<file path="config.mk">
export PLATFORM = asap7
export DESIGN_NAME = pe_mac_bank_flat
export DESIGN_NICKNAME = d
export VERILOG_FILES = /design/src/rtl/pe_mac_bank_pkg.sv /design/src/rtl/pe_mac_bank_if.sv /design/src/rtl/pe_mac_bank_round_sat.sv /design/src/rtl/pe_mac_bank.sv /design/src/flat_wrapper.sv
export SDC_FILE = /design/constraint.sdc
export NUM_CORES = 1
export LEC_CHECK = 0
export BUFFER_PORTS_ARGS = -buffer_cell BUFx2_ASAP7_75t_R
export CAP_MARGIN = 10
export CORE_ASPECT_RATIO = 0.7
export CORE_MARGIN = 1
export CORE_UTILIZATION = 45
export CORNER = TC
export CTS_CLUSTER_SIZE = 8
export DETAILED_ROUTE_END_ITERATION = 6
export PLACE_DENSITY = 0.73
export SLEW_MARGIN = 20
export SYNTH_ARGS = -nofsm -noshare
export SYNTH_HDL_FRONTEND = slang
export SYNTH_HIERARCHICAL = 1
export SYNTH_MINIMUM_KEEP_SIZE = 0
export SYNTH_SLANG_ARGS = --single-unit
</file>
<file path="constraint.sdc">
# times in ps, capacitances in fF
create_clock -name clk -period 1060 [get_ports clk]
set_clock_uncertainty 5 [all_clocks]
set_input_delay 53 -clock clk [delete_from_list [all_inputs] [get_ports clk]]
set_output_delay 53 -clock clk [all_outputs]
set_load 10 [all_outputs]
</file>
<file path="src/rtl/pe_mac_bank_pkg.sv">
// rtl/pe_mac_bank_pkg.sv - shared rounding-mode type and width helpers for the MAC processing element
package pe_pkg;

  typedef enum logic [1:0] {
    RND_TRUNC     = 2'd0,
    RND_HALF_UP   = 2'd1,
    RND_HALF_EVEN = 2'd2,
    RND_RSVD      = 2'd3
  } rnd_mode_e;

  function automatic int calc_w(input int int_bits, input int frac_bits);
    return int_bits + frac_bits;
  endfunction

  function automatic int calc_acc_w(input int int_bits, input int frac_bits, input int guard_bits);
    return 2 * calc_w(int_bits, frac_bits) + guard_bits;
  endfunction

  function automatic int calc_sw(input int depth);
    return (depth < 2) ? 1 : $clog2(depth);
  endfunction

endpackage

</file>
<file path="src/rtl/pe_mac_bank_if.sv">
// rtl/pe_mac_bank_if.sv - operand token and result handshake bundle between array controller and PE
interface pe_mac_bank_if
  import pe_pkg::*;
#(
  parameter int INT_BITS  = 7,
  parameter int FRAC_BITS = 9,
  parameter int ACC_DEPTH = 8
);
  localparam int W  = calc_w(INT_BITS, FRAC_BITS);
  localparam int SW = calc_sw(ACC_DEPTH);

  logic          in_valid;
  logic          in_ready;
  logic [W-1:0]  in_a;
  logic [W-1:0]  in_b;
  logic [SW-1:0] in_sel;
  logic          in_clear;
  logic          in_drain;
  logic [1:0]    in_rnd;

  logic          out_valid;
  logic          out_ready;
  logic [W-1:0]  out_data;
  logic [SW-1:0] out_sel;
  logic          out_sat;

  modport master (
    output in_valid, in_a, in_b, in_sel, in_clear, in_drain, in_rnd, out_ready,
    input  in_ready, out_valid, out_data, out_sel, out_sat
  );

  modport slave (
    input  in_valid, in_a, in_b, in_sel, in_clear, in_drain, in_rnd, out_ready,
    output in_ready, out_valid, out_data, out_sel, out_sat
  );

endinterface

</file>
<file path="src/rtl/pe_mac_bank_round_sat.sv">
// rtl/pe_mac_bank_round_sat.sv - combinational shift-by-FRAC_BITS rounding and saturation to W bits
module pe_round_sat
  import pe_pkg::*;
#(
  parameter int INT_BITS   = 7,
  parameter int FRAC_BITS  = 9,
  parameter int GUARD_BITS = 4,
  localparam int W     = calc_w(INT_BITS, FRAC_BITS),
  localparam int ACC_W = calc_acc_w(INT_BITS, FRAC_BITS, GUARD_BITS)
) (
  input  logic [ACC_W-1:0] acc,
  input  rnd_mode_e        mode,
  output logic [W-1:0]     data,
  output logic             sat
);

  // One extra MSB keeps the +1 rounding increment from wrapping.
  localparam int QW = ACC_W - FRAC_BITS + 1;
  localparam logic [FRAC_BITS-1:0] LOW_MASK = FRAC_BITS'((1 << (FRAC_BITS - 1)) - 1);

  logic [QW-1:0] q_floor;
  logic [QW-1:0] q_round;
  logic          half_bit;
  logic          below_nz;
  logic          round_up;
  logic          sat_hi;
  logic          sat_lo;

  assign q_floor  = {acc[ACC_W-1], acc[ACC_W-1:FRAC_BITS]};
  assign half_bit = acc[FRAC_BITS-1];
  assign below_nz = |(acc[FRAC_BITS-1:0] & LOW_MASK);

  always_comb begin
    round_up = 1'b0;
    case (mode)
      RND_TRUNC:     round_up = 1'b0;
      RND_HALF_EVEN: round_up = half_bit && (below_nz || q_floor[0]);
      default:       round_up = half_bit;
    endcase
  end

  assign q_round = q_floor + {{(QW - 1){1'b0}}, round_up};

  // In range only when every bit above the W-bit sign matches the true sign.
  assign sat_hi = !q_round[QW-1] && (|q_round[QW-2:W-1]);
  assign sat_lo =  q_round[QW-1] && !(&q_round[QW-2:W-1]);
  assign sat    = sat_hi || sat_lo;

  assign data = sat_hi ? {1'b0, {(W - 1){1'b1}}} :
                sat_lo ? {1'b1, {(W - 1){1'b0}}} :
                q_round[W-1:0];

endmodule

</file>
<file path="src/rtl/pe_mac_bank.sv">
// rtl/pe_mac_bank.sv - three-stage fixed-point MAC with a banked accumulator and rounded, saturated output
module pe_mac_bank
  import pe_pkg::*;
#(
  parameter int INT_BITS   = 7,
  parameter int FRAC_BITS  = 9,
  parameter int ACC_DEPTH  = 8,
  parameter int GUARD_BITS = 4
) (
  input  logic          clk,
  input  logic          rst,
  pe_mac_bank_if.slave  bus
);

  localparam int W     = calc_w(INT_BITS, FRAC_BITS);
  localparam int ACC_W = calc_acc_w(INT_BITS, FRAC_BITS, GUARD_BITS);
  localparam int SW    = calc_sw(ACC_DEPTH);

  logic stall;
  logic accept;

  // A held result freezes every stage, including the bank write.
  assign stall        = bus.out_valid && !bus.out_ready;
  assign bus.in_ready = !stall;
  assign accept       = bus.in_valid && !stall;

  logic signed [2*W-1:0] prod_next;
  assign prod_next = $signed(bus.in_a) * $signed(bus.in_b);

  logic                  s1_valid;
  logic signed [2*W-1:0] s1_prod;
  logic [SW-1:0]         s1_sel;
  logic                  s1_clear;
  logic                  s1_drain;
  rnd_mode_e             s1_rnd;

  logic [ACC_W-1:0]      acc_bank [ACC_DEPTH];
  logic signed [ACC_W-1:0] prod_ext;
  logic [ACC_W-1:0]      acc_new;

  logic                  s2_valid;
  logic [ACC_W-1:0]      s2_acc;
  logic [SW-1:0]         s2_sel;
  rnd_mode_e             s2_rnd;

  logic [W-1:0]          rs_data;
  logic                  rs_sat;

  assign prod_ext = ACC_W'(s1_prod);
  assign acc_new  = s1_clear ? prod_ext : acc_bank[s1_sel] + prod_ext;

  pe_round_sat #(
    .INT_BITS   (INT_BITS),
    .FRAC_BITS  (FRAC_BITS),
    .GUARD_BITS (GUARD_BITS)
  ) u_round_sat (
    .acc  (s2_acc),
    .mode (s2_rnd),
    .data (rs_data),
    .sat  (rs_sat)
  );

  always_ff @(posedge clk) begin
    if (rst) begin
      s1_valid  <= 1'b0;
      s1_prod   <= '0;
      s1_sel    <= '0;
      s1_clear  <= 1'b0;
      s1_drain  <= 1'b0;
      s1_rnd    <= RND_TRUNC;
      for (int i = 0; i < ACC_DEPTH; i++) begin
        acc_bank[i] <= '0;
      end
      s2_valid      <= 1'b0;
      s2_acc        <= '0;
      s2_sel        <= '0;
      s2_rnd        <= RND_TRUNC;
      bus.out_valid <= 1'b0;
      bus.out_data  <= '0;
      bus.out_sel   <= '0;
      bus.out_sat   <= 1'b0;
    end else if (!stall) begin
      s1_valid <= accept;
      if (accept) begin
        s1_prod  <= prod_next;
        s1_sel   <= bus.in_sel;
        s1_clear <= bus.in_clear;
        s1_drain <= bus.in_drain;
        s1_rnd   <= rnd_mode_e'(bus.in_rnd);
      end

      // Only this stage reads or writes the bank, so same-index tokens chain without bubbles.
      if (s1_valid) begin
        acc_bank[s1_sel] <= acc_new;
      end
      s2_valid <= s1_valid && s1_drain;
      if (s1_valid && s1_drain) begin
        s2_acc <= acc_new;
        s2_sel <= s1_sel;
        s2_rnd <= s1_rnd;
      end

      bus.out_valid <= s2_valid;
      if (s2_valid) begin
        bus.out_data <= rs_data;
        bus.out_sel  <= s2_sel;
        bus.out_sat  <= rs_sat;
      end
    end
  end

endmodule
</file>
<file path="src/flat_wrapper.sv">
// flat-port wrapper written by rule: the top's interface ports become plain ports
module pe_mac_bank_flat import pe_pkg::*;
#(
  parameter int INT_BITS   = 7,
  parameter int FRAC_BITS  = 9,
  parameter int ACC_DEPTH  = 8,
  parameter int GUARD_BITS = 4
)
  (clk, rst, bus_in_valid, bus_in_a, bus_in_b, bus_in_sel, bus_in_clear, bus_in_drain, bus_in_rnd, bus_out_ready, bus_in_ready, bus_out_valid, bus_out_data, bus_out_sel, bus_out_sat);
  pe_mac_bank_if #(.INT_BITS(INT_BITS), .FRAC_BITS(FRAC_BITS), .ACC_DEPTH(ACC_DEPTH)) bus_i ();
  input  logic clk;
  input  logic rst;
  input wire logic [$bits(bus_i.in_valid)-1:0] bus_in_valid;
  input wire logic [$bits(bus_i.in_a)-1:0] bus_in_a;
  input wire logic [$bits(bus_i.in_b)-1:0] bus_in_b;
  input wire logic [$bits(bus_i.in_sel)-1:0] bus_in_sel;
  input wire logic [$bits(bus_i.in_clear)-1:0] bus_in_clear;
  input wire logic [$bits(bus_i.in_drain)-1:0] bus_in_drain;
  input wire logic [$bits(bus_i.in_rnd)-1:0] bus_in_rnd;
  input wire logic [$bits(bus_i.out_ready)-1:0] bus_out_ready;
  output wire logic [$bits(bus_i.in_ready)-1:0] bus_in_ready;
  output wire logic [$bits(bus_i.out_valid)-1:0] bus_out_valid;
  output wire logic [$bits(bus_i.out_data)-1:0] bus_out_data;
  output wire logic [$bits(bus_i.out_sel)-1:0] bus_out_sel;
  output wire logic [$bits(bus_i.out_sat)-1:0] bus_out_sat;
  assign bus_i.in_valid = bus_in_valid;
  assign bus_i.in_a = bus_in_a;
  assign bus_i.in_b = bus_in_b;
  assign bus_i.in_sel = bus_in_sel;
  assign bus_i.in_clear = bus_in_clear;
  assign bus_i.in_drain = bus_in_drain;
  assign bus_i.in_rnd = bus_in_rnd;
  assign bus_i.out_ready = bus_out_ready;
  assign bus_in_ready = bus_i.in_ready;
  assign bus_out_valid = bus_i.out_valid;
  assign bus_out_data = bus_i.out_data;
  assign bus_out_sel = bus_i.out_sel;
  assign bus_out_sat = bus_i.out_sat;
  pe_mac_bank #(.INT_BITS(INT_BITS), .FRAC_BITS(FRAC_BITS), .ACC_DEPTH(ACC_DEPTH), .GUARD_BITS(GUARD_BITS)) u_core (.clk(clk), .rst(rst), .bus(bus_i));
endmodule
</file>
==> run_results.csv, run 1 <==
group,metric,value,unit
status,status,"completed",
placement,place_ws,11.7,ps
route,route.m3.wl,4620,um
finish,antenna_cells,0,
sta,slew_headroom,0.122,
finish,nets,4045,
floorplan,core-area,1010,um^2
synth,synth_top_area_cell,"DFFHQNx1",
power,vdd_drop_max,9170,uV
power,power_density,7570,nW/um^2
sta,period_minus_slack,959,ps
cts,clock-sinks,394,
sta,finalHoldViolations,0,
synth,yosys_most_used_dff,"DFFHQNx1",
flow_run,maxCapViolCount,0,
route,drc,0,
synth,seq_area_frac_synth,0.251,
cts,insertion_delay,108,ps
setup_path,crit_family,"adder cells",
setup_path,cp.arrival,1046,ps
sta,setup_viol_count_final,0,
power,p_leak,424,nW
route,vias_per_cell,8.13,
sta,hold_ws,10.0,ps
setup_path,crit_buf_inv,5,
cts,cts-htree-levels,2,
placement,port_buffers,64,
cts,cts.repair.resized,0,
grt,grt_pass1_vias,28517,
placement,hpwlAfterDp,6970,um
route,routed.top_layer,"M5",
route,detail-route-antenna-nets,0,
setup_path,worstSetupPathType,"in -> reg",
synth,synth_top_area_frac,0.251,
setup_path,worst_path_max_delay_cell,"FAx1",
synth,ys_top_cells_by_area,"DFFHQNx1, FAx1, AND2x2",
finish,area_delta_synth_final,3.54,%
route,first_pass_iters,7,
synth,syn_avg_cell_area,0.119,um^2
grt,grt_max_degree,142,
cts,cts_buffer_depth,3,
synth,ys_ff_latch,394,
route,m2_length,4070,um
sta,drv_slew,0,
sta,max_freq,1040,MHz
worst_hold_path,hp-class,"in -> reg",
grt,grt.overflow.total,0,
sta,rsz0062_at_grt,"false",
route,m4_length,1370,um
placement,placed_cell_area,454,um^2
floorplan,ios,65,
route,wl,10200,um
floorplan,chipWidth,40.1,um
worst_hold_path,min-delay-start,"bus_in_drain",
cts,root_buffer,"BUFx8",
synth,synth_cell_types,46,
finish,fillers,4867,
synth,synth_fp_nets,4135,
setup_path,cpMostUsedCell,"FAx1",
finish,drive_gt1_frac,0.369,
sta,finalSetupTns,0,ps
floorplan,die_h,28.7,um
setup_path,cp.required,1147,ps
floorplan,start_util,0.454,
setup_path,end_kind,"flip-flop",
synth,synth.cell_area,458,um^2
setup_path,crit_path_start,"bus_in_b[2]",
grt,grt_pass1_wl,15700,um
finish,fin_area,474,um^2
setup_path,crit_path_max_incr_delay,118,ps
placement,dp_cells,3948,
floorplan,rows,98,
synth,synthArstFlopShare,0,
sta,finalWorstSetupSlack,101,ps
floorplan,fp.dieArea,1150,um^2
finish,stdcell_count,4031,
placement,routabilityCongestion,0.591,
sta,worstMarginPinSlew,281,ps
setup_path,cp_max_fo,12,
cts,cts-buffers-inserted,55,
route,drt_iter0_markers,890,
cts,cts.clk_slew.worst_paths,12,ps
synth,yosysWarnings,34,
setup_path,crit_path_start_kind,"input port",
synth,synthTopCellsByCount,"INVx1, DFFHQNx1, AND2x2",
route,num_vias,32758,
synth,syn_inst,3858,
cts,cts_tree,"done",
route,routedWlPerCell,2.53,um
synth,yosysMostFrequentCell,"INVx1",
cts,postCtsSetupBuffers,0,
grt,grt_usage,0.105,
sta,fin_crit_sh,0.905,
[sequential cells by signal (all words and copies together) (netlist names), 2 cells and up, named ones only]
| signal | count |
|---|---|
| u_core/s1_prod | 32 |
| u_core/s2_acc | 36 |
| u_core/s1_sel | 3 |
| u_core/acc_bank | 288 |
| u_core/s1_rnd | 2 |
| u_core/bus.out_data | 16 |
| u_core/s2_rnd | 2 |
| u_core/s2_sel | 3 |
| u_core/bus.out_sel | 3 |
[tightest hold or removal path, cell delays in order]
cell	delay, ps
BUFx2	13
BUFx2	15
OR2x2	17
OA211x2	22
[layout make-up]
class / count / area (um^2) / share of cell area
clock inverter: 4 / 1.24 / 0.00262
multi-input combinational: 2544 / 294 / 0.620
inverter: 649 / 28.4 / 0.0600
clock buffer: 70 / 18.0 / 0.0380
sequential: 394 / 115 / 0.243
timing repair buffer: 124 / 10.2 / 0.0216
tap: 246 / 7.17 / 0.0151
[through the flow]
step            util  power, W
6_report       0.470   0.00359
5_1_grt        0.470   0.00374
4_1_cts        0.470   0.00360
3_5_place_dp   0.451   0.00304
3_3_place_gp   0.451   0.00303
2_1_floorplan      -   0.00278
[cells by family (layout without fill, tap and decap cells)]
kind of cell | count (synthesis) | after routing | synth area share
AOI/OAI and AO/OA | 1014 | 1014 | 0.243
xor gates and xnor gates | 226 | 226 | 0.0792
adders and majority gates | 289 | 289 | 0.120
buffers and inverters | 920 | 847 | 0.107
DFF | 394 | 394 | 0.251
and+or+nand+nor | 1015 | 1015 | 0.199
[path summary, 6_finish.rpt]
check             slack (ps)                      to  cells past startpoint
hold reg to reg           55       u_core/s2_acc[17]                      1
setup reg to reg         228  u_core/acc_bank[7][32]                     15
setup / recovery         101      u_core/s1_prod[30]                     26
hold / removal            10         u_core/s1_drain                      4
[placed cells by master (no fill, tap or decap), drive strengths merged]
cell and count:
AO33 2, INV 651, NOR3 2, AND2 326, OA221 1, AO32 14, AO22 5, FA 234
NAND2 253, AND3 80, XNOR2 146, OA31 14, AO221 7, MAJ 55, OAI22 3, CKINVDC 2
OA211 226, NOR2 89, AND4 29, AOI211 12, OAI21 192, AND5 8, AO222 1, OA22 1
AOI21 24, XOR2 80, OR5 3, NAND3 11, AO211 4, OR4 11, OR2 44, DFFHQN 394
OR3 159, BUF 194, AO21 232, AO31 1, AOI22 4, OA21 270, AOI221 1
[power breakdown]
| group | switching, W | internal (W) | leakage [nW] |
|---|---|---|---|
| Sequential | 0.0000259 | 0.000494 | 87.1 |
| Clock | 0.000204 | 0.000357 | 29.1 |
| Combinational | 0.00125 | 0.00125 | 308 |
| Total | 0.00148 | 0.00210 | 424 |
[timing repair]
| item | in CTS | in global routing |
|---|---|---|
| hold buffers | 9 | 0 |
| setup endpoints to repair | 0 | 0 |
| hold endpoints to repair | 10 | 0 |
[routing by layer]
metal	GRT usage	vias up
M1	-	11782
M2	0.284	18410
M3	0.196	2385
M4	0.0211	181
M5	0.0123	0
M6	0	0
M7	0	-
No activity file was read; power rests on OpenSTA's default activity.
==> run 2, diff against run 1 <==
--- a/config.mk
+++ b/config.mk
@@ -9,11 +9,11 @@
 export CAP_MARGIN = 10
 export CORE_ASPECT_RATIO = 0.7
 export CORE_MARGIN = 1
-export CORE_UTILIZATION = 45
+export CORE_UTILIZATION = 23
 export CORNER = TC
 export CTS_CLUSTER_SIZE = 8
 export DETAILED_ROUTE_END_ITERATION = 6
-export PLACE_DENSITY = 0.73
+export PLACE_DENSITY = 0.48
 export SLEW_MARGIN = 20
 export SYNTH_ARGS = -nofsm -noshare
 export SYNTH_HDL_FRONTEND = slang
==> run_results.csv, run 2 (synthesis gave the netlist of run 1 again) <==
group,metric,value,unit
status,status,"completed",
route,drc,0,
cts,hold_buffers,4,
finish,multi_input_area,294,um^2
power,vdd_drop_max,7530,uV
placement,routabilityCongestion,0.568,
finish,drive_gt1_frac,0.372,
floorplan,die_h,39.3,um
power,power_density,8050,nW/um^2
worst_hold_path,holdPathStages,3,
grt,grt_max_degree,94,
setup_path,cp_max_fo,22,
cts,cts_buffer_depth,3,
setup_path,crit_path_start_kind,"input port",
grt,grt_usage,0.0651,
sta,finalSetupTns,0,ps
setup_path,end_kind,"flip-flop",
sta,period_minus_slack,959,ps
power,p_leak,439,nW
finish,reg.largest.list,"u_core/acc_bank x288, u_core/s2_acc x36, u_core/s1_prod x32",
sta,fin_crit_sh,0.904,
finish,ff_latch_area,115,um^2
finish,antenna_cells,0,
cts,root_buffer,"BUFx16f",
cts,insertion_delay,94,ps
flow_run,maxCapViolCount,0,
finish,fillers,8579,
cts,cts.repair.resized,0,
route,first_pass_iters,4,
placement,hpwlAfterDp,8400,um
setup_path,cp.arrival,1033,ps
sta,worstMarginPinSlew,247,ps
sta,finalHoldViolations,0,
worst_hold_path,min_to,"u_core/s1_clear",
sta,slew_headroom,0.229,
floorplan,core-area,1970,um^2
route,wl,12000,um
grt,grt_pass1_wl,17600,um
floorplan,rows,137,
sta,setup_viol_count_final,0,
setup_path,worstSetupPathType,"in -> reg",
finish,area_delta_synth_final,6.41,%
cts,postCtsSetupBuffers,0,
worst_hold_path,hp-class,"in -> reg",
cts,cts.clk_slew.worst_paths,11,ps
setup_path,cp.required,1134,ps
finish,final_common_cell,"INVx1",
route,num_vias,32519,
floorplan,start_util,0.232,
grt,grt.overflow.total,0,
floorplan,chipWidth,55.3,um
setup_path,r2r_end,"u_core/s2_acc[29]",
cts,cts-htree-levels,2,
finish,nets,4065,
finish,largest_register,"u_core/acc_bank",
setup_path,rr_worst_depth,20,
finish,layout_common_cells,"INVx1, DFFHQNx1, AND2x2, OA21x2, NAND2x1",
cts,clock-sinks,394,
cts,cts_tree,"done",
cts,cts-buffers-inserted,55,
sta,rsz0062_at_grt,"false",
sta,max_freq,1040,MHz
floorplan,ios,65,
route,vias_per_cell,7.72,
grt,grt_pass1_vias,28965,
placement,port_buffers,64,
finish,post-route-util,0.247,
floorplan,fp.dieArea,2170,um^2
route,detail-route-antenna-nets,0,
worst_hold_path,min-delay-start,"bus_in_clear",
setup_path,r2r_slack,251,ps
sta,drv_slew,0,
route,routedWlPerCell,2.85,um
route,drt_iter0_markers,641,
finish,largest_reg_flops,288,
[run 2: worst max path at each step]
stage / startpoint / endpoint / slack [ps] / cells past startpoint
2_1_floorplan: bus_in_a[2] / u_core/s1_prod[30] / 8 / 30
3_3_place_gp: bus_in_b[15] / u_core/s1_prod[30] / 22 / 29
3_5_place_dp: bus_in_b[4] / u_core/s1_prod[30] / 13 / 25
4_1_cts: bus_in_b[4] / u_core/s1_prod[30] / 117 / 25
5_1_grt: bus_in_b[15] / u_core/s1_prod[30] / 59 / 29
6_report: bus_in_b[4] / u_core/s1_prod[30] / 101 / 25
[run 2: area by class of cell]
cell class,count,share of cell area
multi-input cells,2544,0.603
repair buffers,144,0.0261
clock inverters,3,0.00141
clock buffers,67,0.0500
well taps,413,0.0247
flip-flops and latches,394,0.236
inverters,649,0.0584
[run 2: per-stage QoR]
step / worst slack, ps / total power [W] / hold WS (ps) / cell area, um^2 / cells
after floorplan: 8.41 / 0.00278 / 51.3 / 458 / 3858
after global placement: 22.5 / 0.00323 / 56.0 / 461 / 4138
after detailed placement: 13.0 / 0.00323 / 56.4 / 461 / 4138
after CTS: 117 / 0.00395 / 0.331 / 486 / 4212
after global routing: 58.6 / 0.00410 / 11.6 / 487 / 4214
final: 101 / 0.00392 / 17.0 / 487 / 4214
[run 2: layer usage]
metal | global-route usage | part of all wire | vias up | wire (um)
M1 | - | - | 11819 | -
M4 | 0.0136 | 0.076 | 166 | 907
M2 | 0.176 | 0.47 | 19056 | 5640
M5 | 0.00920 | 0.018 | 0 | 212
M3 | 0.119 | 0.44 | 1478 | 5260
M6 | 0 | 0 | 0 | 0
M7 | 0 | 0 | - | 0
[run 2: critical path: stages]
cell	delay [ps]
BUFx2	39
AND2x2	42
FAx1	58
XOR2x2	46
XNOR2x2	37
FAx1	62
FAx1	54
INVx1	22
FAx1	44
INVx1	20
FAx1	94
OR2x2	44
MAJx2	32
AND2x2	24
MAJx2	27
AND2x2	21
AO221x1	30
OA211x2	39
MAJx2	30
MAJx2	31
MAJx2	30
MAJx2	31
OA221x2	30
OR5x1	42
OA211x2	37
[run 2: power breakdown]
group	switching, W	internal [W]
clock network	0.000205	0.000515
logic	0.00141	0.00127
registers	0.0000286	0.000494
total	0.00164	0.00228
